### src/rtl/program_sequencer_pkg.sv
// Shared definitions for the program sequencer: default widths, the pm_addr
// source selector and the jump-target helper.
package program_sequencer_pkg;

  localparam int DEF_PC_W        = 8;
  localparam int DEF_NIB_W       = 4;
  localparam int DEF_STACK_DEPTH = 4;

  // Which source drives pm_addr this cycle, listed in priority order.
  typedef enum logic [2:0] {
    SRC_RESET = 3'd0,
    SRC_HOLD  = 3'd1,
    SRC_RET   = 3'd2,
    SRC_CALL  = 3'd3,
    SRC_JMP   = 3'd4,
    SRC_INC   = 3'd5
  } addr_src_e;

  // Jump target at the default widths. The nibble selects a 16-byte page.
  function automatic logic [DEF_PC_W-1:0] jump_target(input logic [DEF_NIB_W-1:0] nib);
    return {nib, {(DEF_PC_W-DEF_NIB_W){1'b0}}};
  endfunction

endpackage

### src/rtl/program_sequencer_stack.sv
// seq_return_stack: LIFO of return addresses for hardware call/return.
// Only instantiated when SEQ_CALL_STACK_EN is defined. Push and pop are never
// requested together by the sequencer; if they were, pop wins.
module seq_return_stack
  import program_sequencer_pkg::*;
#(
  parameter int PC_W  = DEF_PC_W,
  parameter int DEPTH = DEF_STACK_DEPTH
) (
  input  logic            clk,
  input  logic            sync_reset_n,
  input  logic            push,
  input  logic            pop,
  input  logic [PC_W-1:0] push_data,
  output logic [PC_W-1:0] top,
  output logic            full,
  output logic            empty
);

  localparam int CNT_W = $clog2(DEPTH + 1);
  localparam int IDX_W = (DEPTH > 1) ? $clog2(DEPTH) : 1;

  logic [PC_W-1:0]  mem [DEPTH];
  logic [CNT_W-1:0] count;
  logic [IDX_W-1:0] wr_idx;
  logic [IDX_W-1:0] top_idx;

  assign wr_idx  = IDX_W'(count);
  assign top_idx = IDX_W'(count - CNT_W'(1));
  assign full    = (count == CNT_W'(DEPTH));
  assign empty   = (count == '0);
  assign top     = mem[top_idx];

  // Occupancy count; reset discards every entry.
  always_ff @(posedge clk) begin
    if (!sync_reset_n) begin
      count <= '0;
    end else if (pop && !empty) begin
      count <= count - CNT_W'(1);
    end else if (push && !full) begin
      count <= count + CNT_W'(1);
    end
  end

  // Entry storage; contents above the count are don't-care so no reset.
  always_ff @(posedge clk) begin
    if (sync_reset_n && push && !pop && !full) begin
      mem[wr_idx] <= push_data;
    end
  end

endmodule

### src/rtl/program_sequencer.sv
// program_sequencer: program-memory fetch address generator.
// pm_addr is combinational so the ROM sees the redirect in the same cycle;
// pc follows pm_addr one clock later.
// Optional feature macro: SEQ_CALL_STACK_EN enables the call/return stack.
// Without it call/ret are ignored and stack_err is tied low.
module program_sequencer
  import program_sequencer_pkg::*;
#(
  parameter int PC_W        = DEF_PC_W,
  parameter int NIB_W       = DEF_NIB_W,
  parameter int STACK_DEPTH = DEF_STACK_DEPTH
) (
  input  logic             clk,
  input  logic             sync_reset_n,
  input  logic             jmp,
  input  logic             jmp_nz,
  input  logic [NIB_W-1:0] jmp_addr,
  input  logic             dont_jmp,
  input  logic             hold,
  input  logic             call,
  input  logic             ret,
  output logic [PC_W-1:0]  pm_addr,
  output logic [PC_W-1:0]  pc,
  output logic [PC_W-1:0]  from_PS,
  output logic             jmp_taken,
  output logic             stack_err
);

  addr_src_e       src;
  logic [PC_W-1:0] pc_inc;
  logic [PC_W-1:0] target;
  logic [PC_W-1:0] stack_top;
  logic            redirect;

  assign pc_inc   = pc + PC_W'(1);
  assign target   = {jmp_addr, {(PC_W-NIB_W){1'b0}}};
  assign redirect = (src == SRC_RET) || (src == SRC_CALL) || (src == SRC_JMP);
  assign from_PS  = pc;

`ifdef SEQ_CALL_STACK_EN
  logic stack_full;
  logic stack_empty;
  logic push;
  logic pop;
  logic err_set;
  logic stack_err_q;

  assign push      = (src == SRC_CALL) && !stack_full;
  assign pop       = (src == SRC_RET);
  assign stack_err = stack_err_q;

  seq_return_stack #(
    .PC_W  (PC_W),
    .DEPTH (STACK_DEPTH)
  ) u_stack (
    .clk          (clk),
    .sync_reset_n (sync_reset_n),
    .push         (push),
    .pop          (pop),
    .push_data    (pc_inc),
    .top          (stack_top),
    .full         (stack_full),
    .empty        (stack_empty)
  );

  // Source select in priority order, plus the stack error condition.
  // A ret on an empty stack falls through to pc+1 and is not a redirect.
  always_comb begin
    src     = SRC_INC;
    err_set = 1'b0;
    if (!sync_reset_n) begin
      src = SRC_RESET;
    end else if (hold) begin
      src = SRC_HOLD;
    end else if (ret) begin
      if (stack_empty) begin
        err_set = 1'b1;
      end else begin
        src = SRC_RET;
      end
    end else if (call) begin
      src     = SRC_CALL;
      err_set = stack_full;
    end else if (jmp || (jmp_nz && !dont_jmp)) begin
      src = SRC_JMP;
    end
  end

  // Sticky over/underflow flag, cleared only by reset.
  always_ff @(posedge clk) begin
    if (!sync_reset_n) begin
      stack_err_q <= 1'b0;
    end else if (err_set) begin
      stack_err_q <= 1'b1;
    end
  end
`else
  logic unused_stack_ctrl;
  localparam int unused_stack_depth = STACK_DEPTH;

  assign unused_stack_ctrl = call ^ ret;
  assign stack_top         = '0;
  assign stack_err         = 1'b0;

  // Source select in priority order; call/ret have no effect in this build.
  always_comb begin
    src = SRC_INC;
    if (!sync_reset_n) begin
      src = SRC_RESET;
    end else if (hold) begin
      src = SRC_HOLD;
    end else if (jmp || (jmp_nz && !dont_jmp)) begin
      src = SRC_JMP;
    end
  end
`endif

  // Fetch address mux driven by the selected source.
  always_comb begin
    case (src)
      SRC_RESET: pm_addr = '0;
      SRC_HOLD:  pm_addr = pc;
      SRC_RET:   pm_addr = stack_top;
      SRC_CALL,
      SRC_JMP:   pm_addr = target;
      default:   pm_addr = pc_inc;
    endcase
  end

  // PC follows the fetch address; jmp_taken records a redirect this cycle.
  always_ff @(posedge clk) begin
    if (!sync_reset_n) begin
      pc        <= '0;
      jmp_taken <= 1'b0;
    end else begin
      pc        <= pm_addr;
      jmp_taken <= redirect;
    end
  end

endmodule

### config.mk
export PLATFORM = asap7
export DESIGN_NAME = program_sequencer
export DESIGN_NICKNAME = d
export VERILOG_FILES = /design/src/rtl/program_sequencer_pkg.sv /design/src/rtl/program_sequencer_stack.sv /design/src/rtl/program_sequencer.sv
export SDC_FILE = /design/constraint.sdc
export NUM_CORES = 1
export LEC_CHECK = 0
export BUFFER_PORTS_ARGS = -buffer_cell BUFx4_ASAP7_75t_R
export CAP_MARGIN = 30
export CORE_MARGIN = 0.75
export CORE_UTILIZATION = 30
export CORNER = TC
export CTS_CLUSTER_DIAMETER = 10
export CTS_CLUSTER_SIZE = 40
export DETAILED_ROUTE_END_ITERATION = 12
export SYNTH_ARGS = -nofsm -noshare
export SYNTH_HDL_FRONTEND = slang
export SYNTH_SLANG_ARGS = --single-unit
### constraint.sdc
# times in ps, capacitances in fF
create_clock -name clk -period 230 [get_ports clk]
set_input_delay 23 -clock clk [delete_from_list [all_inputs] [get_ports clk]]
set_output_delay 23 -clock clk [all_outputs]
set_load 3 [all_outputs]
==> flow_summary.ini <==
[route]
dr.pass1.iters = 2
wl_um = 226
dr_wl_m4_um = 19
wl_m2_um = 88
ant_nets = 0
first_iter_violations = 30
vias = 897
drc = 0
avgRoutedWirePerCell_um = 1.378
via_per_inst = 5.470
m3_length_um = 105

[logic_synthesis]
synthArstFlopShare_pct = 0
synth_fp_nets = 97
synth_compound_area_share_pct = 26.24
syn_inst = 85
avgSynthCellArea_um2 = 0.1072
ys_types = 19
synth_top_cell_by_area = DFFHQNx1
synthFlopType = DFFHQNx1
synth_simple_gate_area_share_pct = 27.52
yosysWarnings = 1
ys_top_cells_by_count = AO21x1, INVx1, BUFx2
synth_area_leaders = DFFHQNx1, AO21x1, BUFx2
ys_seq_area_share_pct = 28.80
synth-xor-area-share_pct = 1.760
ys_ff_latch = 9
synth_fa_ha_area_share_pct = 0
synth_comb_area_leader = simple AND/OR/NAND/NOR gates
netlist_area_um2 = 9.113
synth_top_area_share_pct = 28.80

[setup_path]
crit_chain = OR4x1 > OR4x1 > AND3x1 > AO32x1 > BUFx6f
critPathArrivalTime_ps = 259
cp.required_ps = 207
critPathMaxStageDelay_ps = 56
crit_family = simple AND/OR/NAND/NOR gates
crit_top_cell = OR4x1
crit_path_end_kind = primary output
slowest_stage = DFFHQNx1
worstSetupPathType = register to primary output
worst-path-max-fanout = 3
worstSetupStartpointType = register
cp_num_buf_inv = 1

[sta]
setup_tns_ps = -214.7
slew_violations = 0
clock-skew-final_ps = 2.368
period_share_pct = 122.7
setup_viol = 6
hold_violations = 0
rsz0062_at_grt = true
holdWs_ps = 21.73
relSlewSlack_pct = 73.65
layout_min_cycle_time_ps = 282.1
setup_ws_ps = -52.10
fmax_mhz = 3545
tightestPinTransition_ps = 84.31

[power_and_ir_drop]
p_leak_nw = 18.00
finalPower_mw = 0.1240
ir_drop_mv = 4.216
p_per_area_nw_per_um2 = 8323

[die]
core_um2 = 29.45
fp.dieW_um = 7.011
die_area_um2 = 49.15
start_util_pct = 30.94
die_h_um = 7.011
ios = 38
rows = 20

[cells_and_area]
drive_above_1_share_pct = 51.61
num_antenna_cells = 0
finalNetCount = 137
area_growth_syn_to_layout_pct = 63.51
final_util_pct = 50.59

[placed_design]
place_hpwl_um = 171.3
gp_congestion = 0.4650
io_buffers = 34
place_ws_ps = -12.32

[global_route]
grt_overflow = 0
grt_pass1_vias = 894
grt_util_all_layers_pct = 5.858
grt_max_degree = 13
grt_pass1_wl_um = 365

[clock_tree]
cts_sinks = 9
hold_buffers = 0
max-clock-path-buffers = 2
h-tree-depth = 1
clkTransAtPathRegs_ps = 19
root_buffer = BUFx2
insertion_delay_ps = 39
cts_tree = done
cts_buffers = 3

[flow_run]
drv_cap = 0

[status]
violations = negative setup slack
status = finished with violations

[min_path]
hold_path.class = input pin to register
==> logic make-up after synthesis <==
family	count (synthesis)
AOI/OAI and AO/OA	23
xor gates and xnor gates	1
buffers and inverters	24
DFF	9
other	1
and+or+nand+nor	27
==> final cells by class <==
| cell class | instances | area (µm²) |
|---|---|---|
| timing repair buffer | 46 | 4.986 |
| fill | 187 | 14.55 |
| clock buffer | 4 | 0.2916 |
| tap | 40 | 1.166 |
| inverter | 13 | 0.6707 |
| sequential | 9 | 2.624 |
| tie | 1 | 0.04374 |
| multi-input combinational | 51 | 5.118 |
==> through the flow <==
| step | std cells | cell area (µm²) |
|---|---|---|
| after floorplan | 85 | 9.113 |
| final | 164 | 14.90 |
| after CTS | 164 | 14.74 |
| after detailed placement | 157 | 13.72 |
| after global routing | 164 | 14.90 |
| after global placement | 157 | 13.72 |
==> where the power goes <==
group          switching (mW)  internal, mW  leakage, nW
registers             0.00141        0.0487         2.00
clock network          0.0164        0.0176        0.273
logic                  0.0190        0.0209         15.7
==> cell usage in the layout, fill, tap and decap left out, types with 5 or more instances in the layout <==
cell	count
INVx1	9
BUFx6f	10
AND2x2	6
DFFHQNx1	9
BUFx3	10
AO21x1	13
AND3x1	5
BUFx4	26
==> flip-flops by register name, summed over array words and instances, names as in the netlist <==
name       flops
from_PS        8
jmp_taken      1
==> path summary, 6_finish.rpt <==
path,start,endpoint,slack (ps),depth (start not counted)
hold / removal,sync_reset_n,from_PS[5],22,2
hold reg to reg,from_PS[6],from_PS[6],76,2
setup / recovery,from_PS[3],pm_addr[6],-52,5
setup reg to reg,from_PS[3],from_PS[7],32,4
==> routing by layer <==
metal  vias to the layer above  GRT usage, %  share of wire, %
M1                         367             -                 -
M2                         450         11.59                39
M3                          58         10.68                46
M4                          22         3.478               8.4
M5                           0         3.336               5.8
M6                           0             0                 0
M7                           -             0                 0
==> what timing repair did <==
action                                  4_1_cts  5_1_grt
hold endpoints to repair                      0        0
gates cloned                                  0        0
setup buffers                                 3        2
endpoints found under the setup margin        7        8
pin swaps                                     7        4
resized for setup                            22        5
==> worst register-to-register path: stages, from the launching register on <==
cell	delay [ps]
DFFHQNx1	56
OR4x1	47
OR4x1	40
XNOR2x2	31
OAI21x1	13
No activity file was read; power rests on OpenSTA's default activity.
